File: src/rtl/median_stream_ctrl.sv
// median_stream_ctrl: frame sequencer for an external 5-tap rank-order
// (median) datapath. Replicates the first and last sample of every frame
// twice so an N-sample frame produces exactly N medians, and applies
// downstream backpressure by freezing the datapath while an output waits.
module median_stream_ctrl #(
  parameter int unsigned DW = 8
) (
  input  logic          clk,
  input  logic          rst_n,
  input  logic          in_valid,
  output logic          in_ready,
  input  logic [DW-1:0] in_data,
  input  logic          in_last,
  output logic          dp_push,
  output logic [DW-1:0] dp_din,
  input  logic [DW-1:0] dp_median,
  output logic          out_valid,
  input  logic          out_ready,
  output logic [DW-1:0] out_data,
  output logic          out_last,
  output logic          busy,
  output logic [15:0]   frame_cnt
);

  typedef enum logic [1:0] {
    S_IDLE    = 2'd0,
    S_PRELOAD = 2'd1,
    S_RUN     = 2'd2,
    S_FLUSH   = 2'd3
  } state_t;

  state_t        r_state;
  logic [2:0]    r_pcnt;
  logic [DW-1:0] r_last;
  logic          r_phase;
  logic          r_first_last;
  logic          r_out_valid;
  logic          r_out_last;
  logic [15:0]   r_frame_cnt;

  logic          w_stall;
  logic          w_in_ready;
  logic          w_accept;
  logic          w_push;
  logic [DW-1:0] w_din;
  logic          w_produce;
  logic [2:0]    w_pcnt_next;

  // Handshake, push and output-producing decode for the current state.
  // rst_n gating keeps in_ready/dp_push low for the whole reset interval.
  always_comb begin
    w_stall     = r_out_valid & ~out_ready;
    w_in_ready  = 1'b0;
    w_push      = 1'b0;
    w_din       = r_last;
    case (r_state)
      S_IDLE, S_RUN: begin
        w_in_ready = rst_n & ~w_stall;
        w_push     = in_valid & w_in_ready;
        w_din      = in_data;
      end
      S_PRELOAD, S_FLUSH: begin
        w_push = rst_n & ~w_stall;
        w_din  = r_last;
      end
      default: begin
        w_in_ready = 1'b0;
        w_push     = 1'b0;
      end
    endcase
    w_accept    = in_valid & w_in_ready;
    w_pcnt_next = (r_pcnt == 3'd5) ? 3'd5 : 3'(r_pcnt + 3'd1);
    // The datapath window is full once five pushes of this frame are in;
    // an IDLE push is always a frame's first, so it never produces.
    w_produce   = w_push && (r_state != S_IDLE) && (r_pcnt >= 3'd4);
  end

  // Frame sequencing FSM plus registered output-valid/last and frame counter.
  always_ff @(posedge clk or negedge rst_n) begin
    if (!rst_n) begin
      r_state      <= S_IDLE;
      r_pcnt       <= '0;
      r_last       <= '0;
      r_phase      <= 1'b0;
      r_first_last <= 1'b0;
      r_out_valid  <= 1'b0;
      r_out_last   <= 1'b0;
      r_frame_cnt  <= '0;
    end else begin
      case (r_state)
        S_IDLE: begin
          if (w_accept) begin
            r_last       <= in_data;
            r_pcnt       <= 3'd1;
            r_first_last <= in_last;
            r_phase      <= 1'b0;
            r_state      <= S_PRELOAD;
          end
        end
        S_PRELOAD: begin
          if (w_push) begin
            r_pcnt <= w_pcnt_next;
            if (r_phase) begin
              r_phase <= 1'b0;
              r_state <= r_first_last ? S_FLUSH : S_RUN;
            end else begin
              r_phase <= 1'b1;
            end
          end
        end
        S_RUN: begin
          if (w_accept) begin
            r_last <= in_data;
            r_pcnt <= w_pcnt_next;
            if (in_last) begin
              r_phase <= 1'b0;
              r_state <= S_FLUSH;
            end
          end
        end
        S_FLUSH: begin
          if (w_push) begin
            r_pcnt <= w_pcnt_next;
            if (r_phase) begin
              r_phase     <= 1'b0;
              r_frame_cnt <= 16'(r_frame_cnt + 16'd1);
              r_state     <= S_IDLE;
            end else begin
              r_phase <= 1'b1;
            end
          end
        end
        default: r_state <= S_IDLE;
      endcase

      // A producing push wins over a same-cycle handshake so outputs can
      // stream one per cycle.
      if (w_produce) begin
        r_out_valid <= 1'b1;
        r_out_last  <= (r_state == S_FLUSH) && r_phase;
      end else if (r_out_valid && out_ready) begin
        r_out_valid <= 1'b0;
        r_out_last  <= 1'b0;
      end
    end
  end

  assign in_ready  = w_in_ready;
  assign dp_push   = w_push;
  assign dp_din    = w_din;
  assign out_valid = r_out_valid;
  assign out_last  = r_out_last;
  assign out_data  = dp_median;
  assign busy      = (r_state != S_IDLE);
  assign frame_cnt = r_frame_cnt;

endmodule

File: config.mk
export PLATFORM = ihp-sg13g2
export DESIGN_NAME = median_stream_ctrl
export DESIGN_NICKNAME = d
export VERILOG_FILES = /design/src/rtl/median_stream_ctrl.sv
export SDC_FILE = /design/constraint.sdc
export NUM_CORES = 1
export LEC_CHECK = 0
export ABC_AREA = 1
export BUFFER_PORTS_ARGS = -buffer_cell sg13g2_buf_2
export CORE_MARGIN = 30
export CORE_UTILIZATION = 47
export CTS_BUF_LIST = sg13g2_buf_4
export DETAILED_ROUTE_END_ITERATION = 10
export GPL_TIMING_DRIVEN = 0
export HOLD_SLACK_MARGIN = 0.15
export PLACE_DENSITY = 0.86
export SLEW_MARGIN = 30
export SYNTH_ARGS = -nofsm -noshare
export SYNTH_HDL_FRONTEND = slang
export SYNTH_SLANG_ARGS = --single-unit
export TNS_END_PERCENT = 5
File: constraint.sdc
create_clock -name clk -period 1.1 [get_ports clk]
set_input_delay 0.22 -clock clk [delete_from_list [all_inputs] [get_ports clk]]
set_output_delay 0.22 -clock clk [all_outputs]
set_load 0.03 [all_outputs]
==> flow_metrics.py, run 1 <==
metrics = {
    "outcome": {
        "outcome": "finished, violations left",
        "violations": "negative setup slack",
    },
    "yosys": {
        "synthFlopType": "dfrbpq_1",
        "seq_area_frac_synth_pct": 56.21,
        "ys_ff_latch": 33,
        "synthTopCellsByCount": "dfrbpq_1, inv_1, nand2_1",
        "synth_area_um2": 2876,
        "yosys.area.top_type_share_pct": 56.21,
        "synth.area.top_cells": "dfrbpq_1, o21ai_1, nand2_1, xnor2_1, inv_1",
        "synth_fp_nets": 199,
        "syn_inst": 178,
        "synth.avg_cell_area_um2": 16.16,
        "ys_types": 21,
        "synth_top_cell_by_area": "dfrbpq_1",
        "synth_warnings": 1,
        "synth_most_common_cell": "dfrbpq_1",
    },
    "global_routing": {
        "grt_pass1_vias": 1396,
        "grt.overflow.total": 0,
        "track_usage_pct": 4.464,
        "grt_max_degree": 9,
        "grt_pass1_wl_mm": 9.316,
        "antenna_found_initial": 0,
    },
    "cts": {
        "cts_sinks": 33,
        "clkLatencyLatePin_ns": 0.22,
        "path_clk_slew_ns": 0.04,
        "htree_levels": 3,
        "numCtsBuffers": 9,
        "cts_hold_buf": 0,
        "clockRootBuffer": "buf_4",
        "tritoncts": "done",
        "cts_buffer_depth": 2,
    },
    "timing": {
        "worst_clock_skew_ns": 0.003083,
        "max_freq_ghz": 0.8119,
        "rsz0062_at_grt": "true",
        "post-route-period-util_pct": 112.0,
        "final_hold_viol_count": 0,
        "layout_min_cycle_time_ns": 1.232,
        "fanout_violations": 0,
        "relSlewSlack_pct": 91.06,
        "drv_slew": 0,
        "setup_viol": 18,
        "worstMarginPinSlew_ns": 0.2243,
        "fin_tns_setup_ns": -1.392,
        "setup_slack_ns": -0.1317,
    },
    "die": {
        "coreArea_um2": 5879,
        "die_area_um2": 19100,
        "io_pins": 58,
        "start_util_pct": 48.92,
        "rows": 20,
        "tap_cells": 0,
        "fp.dieW_um": 138.2,
        "dieHeight_um": 138.2,
    },
    "layout": {
        "area_delta_synth_final_pct": 31.36,
        "insertedDiodeCount": 0,
        "layout-drive-gt1-share_pct": 32.96,
        "postLayoutCellArea_um2": 3778,
        "fin_util_pct": 64.26,
        "stdcell_count": 267,
        "fin_nets": 283,
    },
    "pwr": {
        "total_power_uw": 4380,
        "clkPwrFrac_pct": 13.8,
        "p_int_uw": 3056,
        "p_leak_uw": 0.1552,
        "p_per_area_nw_per_um2": 1159,
        "ir_drop_mv": 7.934,
        "net-switching-power_uw": 1324,
        "switching_share_pct": 30.24,
        "comb_power_share_pct": 32.8,
        "pwr-share-seq_pct": 53.4,
    },
    "setup_path": {
        "cp-start-kind": "flip-flop",
        "crit_required_ns": 1.20,
        "path_buf_inv": 0,
        "slowest_delay_ns": 0.20,
        "crit_top_cell": "nor3_2",
        "critPathTopFamily": "simple AND/OR/NAND/NOR gates",
        "worstReg2RegEnd": "frame_cnt[15]",
        "reg2reg_depth": 8,
        "crit_path_top_delay_cell": "dfrbpq_2",
        "endpoint_kind": "flip-flop",
        "crit_type": "reg -> reg",
        "arrival_ns": 1.33,
        "crit_chain": "nand2_2 -> nor3_2 -> nand4_1 -> nor3_2 -> nand3_1 -> nor3_2 -> nand3_1 -> xnor2_1",
        "r2r_slack_ns": -0.13,
        "path_max_fanout": 3,
        "r2r_start": "frame_cnt[0]",
    },
    "place": {
        "gp_congestion": 0.5266,
        "dp_hpwl_mm": 4.983,
        "place_inst": 235,
        "io_buffers": 49,
        "dpl_cell_area_um2": 3395,
    },
    "worst_hold_path": {
        "holdPathEnd": "out_valid",
        "hp-start": "out_ready",
        "hold_path_depth": 2,
        "hp-class": "in -> reg",
    },
    "run": {
        "drv_cap": 0,
    },
    "detailed_routing": {
        "ant_nets": 0,
        "first_pass_iters": 4,
        "drtIter0Drc": 76,
        "route.detailed.drc": 0,
        "route.detailed.wl_per_inst_um": 23.30,
        "vias_per_cell": 5.131,
        "vias": 1370,
        "routed_wl_mm": 6.220,
    },
}
==> power by group through the flow <==
stage / logic, uW / clock network, uW / registers (uW)
after floorplan: 702 / 0 / 2440
final: 1440 / 606 / 2340
after global routing: 1570 / 665 / 2370
after detailed placement: 1260 / 0 / 2360
after CTS: 1450 / 624 / 2330
after global placement: 1220 / 0 / 2350
==> layout by cell type, fill, tap and decap left out, drive strengths merged <==
cell type   n
a21o        1
a21oi       6
and2        2
buf        93
dfrbpq     33
inv        37
nand2      30
nand3       7
nand4       2
nor2        7
nor2b       1
nor3        9
o21ai      25
xnor2      11
xor2        3
==> final cells by class <==
cell class,count,area [um2]
plain buffers,11,97.98
clock inverters,7,38.10
inverters,30,176.0
multi-input cells,104,1025
clock buffers,9,130.6
fillers,301,2101
flip-flops and latches,33,1628
repair buffers,73,682.2
==> timing repair <==
action                                  4_1_cts  5_1_grt
pin swaps                                    10        8
endpoints found under the setup margin       43       31
setup buffers                                14        3
resized for setup                            18        4
==> logic make-up after synthesis <==
logic type | count (synthesis) | share of synthesized area [%]
xor gates and xnor gates | 14 | 7.066
buffers and inverters | 41 | 8.707
and+or+nand+nor | 58 | 17.60
DFF | 33 | 56.21
AOI/OAI and AO/OA | 32 | 10.41
==> sequential cells by signal, indices dropped and copies added, names as in the netlist <==
signal,count
r_first_last,1
r_phase,1
r_last,8
out_valid,1
out_last,1
frame_cnt,16
r_state,2
r_pcnt,3
==> stage by stage <==
stage          setup slack [ns]  hold WS, ns
5_1_grt                 -0.2203       0.1800
2_1_floorplan           -0.1444       0.2644
6_report                -0.1317       0.1872
3_3_place_gp            -0.7601       0.2686
3_5_place_dp            -0.8289       0.2732
4_1_cts                 -0.1584       0.1817
==> how the worst max path moves through the flow <==
stage	startpoint	endpoint	slack, ns	cells after the start
2_1_floorplan	frame_cnt[0]	frame_cnt[14]	-0.14	9
3_3_place_gp	rst_n	frame_cnt[14]	-0.76	10
3_5_place_dp	rst_n	frame_cnt[14]	-0.83	12
4_1_cts	frame_cnt[1]	frame_cnt[14]	-0.16	9
5_1_grt	frame_cnt[0]	frame_cnt[15]	-0.22	8
6_report	frame_cnt[0]	frame_cnt[15]	-0.13	8
==> per-layer routing <==
layer / GRT usage [%] / wire length, um / vias up
Metal5: 0 / 0 / -
Metal4: 0 / 46 / 0
Metal3: 7.547 / 2906 / 12
Metal2: 10.64 / 3268 / 598
Metal1: - / - / 760
Power figures use the tool's default switching activity.
==> inputs of run 2 (changes only) <==
- ABC_AREA: 1 -> default
==> run 2 against run 1 <==
Against the previous run: hold slack improved by 0.0061 ns; global-route usage grew 0.077 points; critical path depth grew 1; clock power rose by 1%; die area barely moved; clock skew about the same; power rose by 2.2%; the flow still finishes with violations (negative setup slack); largest power group unchanged; final cell count is 12% lower.
==> flow_metrics.py, run 2 <==
metrics = {
    "layout": {
        "largest_reg_flops": 16,
        "layout-drive-gt1-share_pct": 34.89,
        "final_cell_mix": "buf_2, dfrbpq_1, buf_1",
        "insertedDiodeCount": 0,
        "fillers": 281,
        "final_common_cell": "buf_2",
        "postLayoutCellArea_um2": 3979,
        "area_delta_synth_final_pct": 38.53,
        "fin_util_pct": 67.69,
        "fin_nets": 251,
    },
    "yosys": {
        "yosys.area_share.simple_pct": 17.31,
        "seq_area_frac_synth_pct": 56.29,
        "ys_ff_latch": 33,
        "synth_compound_area_share_pct": 2.653,
        "synth_top_cell_by_area": "dfrbpq_1",
        "synth_comb_area_leader": "simple AND/OR/NAND/NOR gates",
        "synth_mux_area_share_pct": 10.74,
        "synth_fp_nets": 165,
        "syn_inst": 144,
        "synth.area.top_cells": "dfrbpq_1, mux2_1, xnor2_1, nand4_1, nand3_1",
        "synthTopCellsByCount": "dfrbpq_1, mux2_1, xnor2_1",
        "synth_area_um2": 2872,
        "ys_types": 24,
        "synth.avg_cell_area_um2": 19.95,
        "synth_xor_area_share_pct": 8.591,
        "synth_warnings": 1,
        "synth_most_common_cell": "dfrbpq_1",
        "yosys.area.top_type_share_pct": 56.29,
        "synthFlopType": "dfrbpq_1",
    },
    "cts": {
        "tritoncts": "done",
        "cts_buffer_depth": 2,
        "clockRootBuffer": "buf_4",
        "numCtsBuffers": 9,
        "cts_sinks": 33,
        "path_clk_slew_ns": 0.04,
        "clkLatencyLatePin_ns": 0.22,
        "htree_levels": 3,
    },
    "timing": {
        "setup_viol": 18,
        "fanout_violations": 0,
        "post-route-period-util_pct": 104.7,
        "relSlewSlack_pct": 89.27,
        "worst_clock_skew_ns": 0.003029,
        "worstMarginPinSlew_ns": 0.2690,
        "max_freq_ghz": 0.8681,
        "final_hold_viol_count": 0,
        "drv_slew": 0,
        "holdWs_ns": 0.1932,
        "rsz0062_at_grt": "true",
        "setup_slack_ns": -0.05188,
        "layout_min_cycle_time_ns": 1.152,
    },
    "setup_path": {
        "r2r_start": "r_state[0]",
        "crit_type": "in -> reg",
        "path_buf_inv": 5,
        "endpoint_kind": "flip-flop",
        "crit_path_top_delay_cell": "nor4_2",
        "cp.depth": 9,
        "crit_chain": "buf_2 -> buf_8 -> buf_8 -> nand4_1 -> buf_1 -> nor4_2 -> buf_2 -> nand2_2 -> xnor2_1",
        "crit_required_ns": 1.21,
        "slowest_delay_ns": 0.20,
        "r2r_slack_ns": -0.03,
        "arrival_ns": 1.26,
        "reg2reg_depth": 7,
        "critPathTopFamily": "buffers and inverters",
        "cp-start-kind": "primary input",
        "startpoint": "rst_n",
        "crit_end": "frame_cnt[6]",
        "path_max_fanout": 8,
        "worstReg2RegEnd": "frame_cnt[6]",
    },
    "die": {
        "fp.dieW_um": 138.2,
        "start_util_pct": 48.86,
        "dieHeight_um": 138.2,
        "io_pins": 58,
        "coreArea_um2": 5879,
        "tap_cells": 0,
        "rows": 20,
        "die_area_um2": 19090,
    },
    "pwr": {
        "p_leak_uw": 0.1508,
        "ir_drop_mv": 9.448,
        "p_per_area_nw_per_um2": 1125,
    },
    "detailed_routing": {
        "vias": 1210,
        "first_pass_iters": 4,
        "vias_per_cell": 5.149,
        "route.detailed.wl_per_inst_um": 26.77,
        "ant_nets": 0,
        "route.detailed.drc": 0,
        "drtIter0Drc": 34,
        "routed_wl_mm": 6.291,
    },
    "global_routing": {
        "grt_pass1_wl_mm": 9.338,
        "track_usage_pct": 4.541,
        "grt_pass1_vias": 1314,
        "grt.overflow.total": 0,
        "antenna_found_initial": 0,
        "grt_max_degree": 9,
    },
    "run": {
        "drv_cap": 0,
    },
    "place": {
        "io_buffers": 49,
        "dp_hpwl_mm": 4.808,
        "dpl_cell_area_um2": 3397,
        "gp_congestion": 0.5592,
    },
    "outcome": {
        "violations": "negative setup slack",
        "outcome": "finished, violations left",
    },
    "worst_hold_path": {
        "hp-class": "in -> reg",
    },
}
==> run 2: per-layer routing <==
metal	up-vias	GRT usage [%]	routed length, um
Metal5	-	0	0
Metal2	518	11.16	3473
Metal1	690	-	-
Metal4	0	0	2
Metal3	2	7.420	2816
==> run 2: where the power goes <==
group | switching (uW) | internal, uW
clock network | 296 | 318
logic | 705 | 832
registers | 193 | 2130
==> run 2: repair_timing <==
action,CTS,global route
endpoints found under the setup margin,44,27
setup buffers,15,3
pin swaps,7,5
hold buffers,0,0
resized for setup,45,7
endpoints found under the hold margin,0,0
==> run 2: cell type report <==
type	instances	area [um2]	area share, %
buffer	11	119.8	3.010
sequential	33	1622	40.77
clock buffer	9	130.6	3.283
multi-input combinational	95	1143	28.73
timing repair buffer	76	901.8	22.66
clock inverter	7	38.10	0.9576
inverter	4	23.59	0.5928
==> run 2: logic make-up (layout without fill, tap and decap cells) <==
kind of cell | Yosys count | in the layout
AO/OA/AOI/OAI | 8 | 8
XOR/XNOR | 17 | 17
buffers and inverters | 16 | 107
flip-flops | 33 | 33
multiplexers | 17 | 17
AND/OR/NAND/NOR | 53 | 53
==> run 2: worst min-delay path by stage <==
stage / start / end / slack (ns) / depth (start not counted)
floorplan: r_pcnt[1] / r_pcnt[1] / 0.29 / 2
global placement: frame_cnt[15] / frame_cnt[15] / 0.27 / 1
detailed placement: frame_cnt[15] / frame_cnt[15] / 0.28 / 1
CTS: in_data[1] / r_last[1] / 0.18 / 2
global route: in_data[5] / r_last[5] / 0.18 / 2
finish: in_data[1] / r_last[1] / 0.19 / 2
==> run 2: worst reg2reg max path, stage by stage, from the launching register on <==
cell and delay (ns):
dfrbpq_2 0.20, buf_8 0.08, nand4_1 0.14, buf_1 0.12, nor4_2 0.20, buf_2 0.14
nand2_2 0.05, xnor2_1 0.09
==> run 2: metrics by stage <==
step           TNS [ns]  cells  power (uW)  setup WS [ns]
3_3_place_gp     -11.73    193        3497        -0.5297
4_1_cts         -0.2034    232        4497       -0.03702
3_5_place_dp     -22.36    204        3548        -0.7887
2_1_floorplan         0    144        3116        0.04140
6_report        -0.2854    235        4475       -0.05188
5_1_grt          -1.680    235        4695        -0.1184
==> inputs of run 3 (changes only) <==
- CORE_UTILIZATION: 47 -> 45
- CTS_CLUSTER_DIAMETER: default -> 50
- PLACE_DENSITY: 0.86 -> 0.8
- clock period: 1.1 -> 1.27 ns (I/O delays scaled with it)
==> run 3 against run 2 <==
Against the previous run: the run now ends clean; non-clock buffer count down 8; wire length fell by 6.0%; hold slack better by 0.041 ns; largest power group unchanged; sequential share of layout area increased by 1.6 points; register-to-register slack gained 0.12 ns; sequential power is 14% lower; flip-flop and latch count unchanged; via count grew 0.58%.
==> flow_metrics.py, run 3 (synthesis results as in run 2) <==
metrics = {
    "global_routing": {
        "grt_use_metal3_pct": 6.919,
        "busiest_layer": "Metal2",
        "grt_max_degree": 9,
        "grt.overflow.total": 0,
        "antenna_found_initial": 0,
        "grt_pass1_wl_mm": 8.568,
        "track_usage_pct": 4.118,
        "grt_pass1_vias": 1225,
        "metal4_usage_pct": 0,
        "grtUsagemetal2_pct": 9.872,
    },
    "detailed_routing": {
        "vias_per_cell": 5.361,
        "drtIter0Drc": 42,
        "vias": 1217,
        "first_pass_iters": 4,
        "route.detailed.wl_per_inst_um": 26.06,
        "route.detailed.drc": 0,
        "routed_wl_mm": 5.915,
        "ant_nets": 0,
    },
    "layout": {
        "stdcell_count": 227,
        "insertedDiodeCount": 0,
        "final_cell_mix": "buf_2, dfrbpq_1, buf_1",
        "fin_nets": 243,
        "area_delta_synth_final_pct": 32.98,
        "fin_util_pct": 60.75,
        "largest_reg_flops": 16,
        "layout-drive-gt1-share_pct": 31.28,
        "final_common_cell": "buf_2",
        "postLayoutCellArea_um2": 3819,
    },
    "pwr": {
        "clkPwrFrac_pct": 14.0,
        "p_per_area_nw_per_um2": 981.2,
        "comb_power_share_pct": 32.7,
        "switching_share_pct": 26.60,
        "net-switching-power_uw": 996.9,
        "pwr-share-seq_pct": 53.3,
        "ir_drop_mv": 11.44,
        "p_int_uw": 2750,
        "p_leak_uw": 0.1808,
    },
    "timing": {
        "drv_slew": 0,
        "worstMarginPinSlew_ns": 0.2698,
        "setup_slack_ns": 0.04148,
        "fanout_violations": 0,
        "max_freq_ghz": 0.8140,
        "worst_clock_skew_ns": 0.002919,
        "layout_min_cycle_time_ns": 1.229,
        "relSlewSlack_pct": 89.24,
        "post-route-period-util_pct": 96.73,
        "rsz0062_at_grt": "true",
        "setup_viol": 0,
        "final_hold_viol_count": 0,
    },
    "setup_path": {
        "path_max_fanout": 8,
        "cp-start-kind": "flip-flop",
        "crit_type": "reg -> out",
        "endpoint_kind": "output port",
        "arrival_ns": 0.97,
        "crit_required_ns": 1.02,
        "r2r_slack_ns": 0.09,
    },
    "place": {
        "place_inst": 204,
        "dp_hpwl_mm": 4.654,
        "place_ws_ns": -0.5880,
        "dpl_cell_area_um2": 3397,
        "io_buffers": 49,
        "gp_congestion": 0.5486,
    },
    "cts": {
        "cts_sinks": 33,
        "tritoncts": "done",
        "numCtsBuffers": 9,
        "clockRootBuffer": "buf_4",
        "path_clk_slew_ns": 0.04,
        "htree_levels": 3,
        "cts_buffer_depth": 2,
        "clkLatencyLatePin_ns": 0.22,
    },
    "outcome": {
        "outcome": "complete, no violations",
    },
    "die": {
        "rows": 21,
        "dieHeight_um": 139.9,
        "io_pins": 58,
        "fp.dieW_um": 139.9,
        "tap_cells": 0,
        "die_area_um2": 19570,
        "coreArea_um2": 6287,
        "start_util_pct": 45.69,
    },
    "run": {
        "drv_cap": 0,
    },
    "worst_hold_path": {
        "hp-class": "in -> reg",
    },
}
==> run 3: stage by stage <==
stage,TNS (ns),hold WS [ns],power (uW)
floorplan,0,0.2866,2699
global placement,-6.998,0.2694,3027
detailed placement,-15.32,0.2745,3066
CTS,0,0.2212,3766
global route,-0.04763,0.2140,3927
finish,0,0.2339,3748
==> run 3: path summary, 6_finish.rpt <==
check,startpoint,endpoint,depth (start not counted)
max in group asynchronous,rst_n,frame_cnt[3],3
worst min register to register,frame_cnt[15],frame_cnt[15],1
min in group asynchronous,rst_n,r_phase,1
worst max register to register,r_state[0],r_pcnt[2],10
worst min-delay path,in_data[0],r_last[0],2
worst max-delay path,r_state[0],dp_push,7
==> run 3: final cells by class <==
type	instances	area [um2]
repair buffers	67	762.0
flip-flops and latches	33	1617
multi-input cells	95	1129
plain buffers	12	119.8
clock inverters	7	38.10
clock buffers	9	130.6
inverters	4	23.59
fillers	331	2468
==> run 3: power by group through the flow <==
stage	registers, uW	logic [uW]	clock network [uW]
after floorplan	2050	645	0
after global placement	2010	1020	0
after detailed placement	2010	1060	0
after CTS	2000	1220	546
after global routing	2030	1310	585
final	2000	1220	524
==> run 3: repair_timing <==
| item | CTS | global route |
|---|---|---|
| setup endpoints to repair | 40 | 11 |
| resized for setup | 30 | 3 |
| setup buffers | 7 | 3 |
| pin swaps | 2 | 3 |
| hold buffers | 0 | 0 |
==> run 3: per-layer routing <==
layer   share of wire [%]  wire length, um
Metal5                  0                0
Metal3                 46             2709
Metal2                 52             3104
Metal4                1.7              101
==> run 3: worst max-delay path: stages (launching register included) <==
cell and delay [ns]:
dfrbpq_1 0.19, buf_8 0.08, buf_8 0.07, or2_1 0.07, nand3_1 0.12, inv_2 0.07, buf_8 0.09, buf_16 0.07
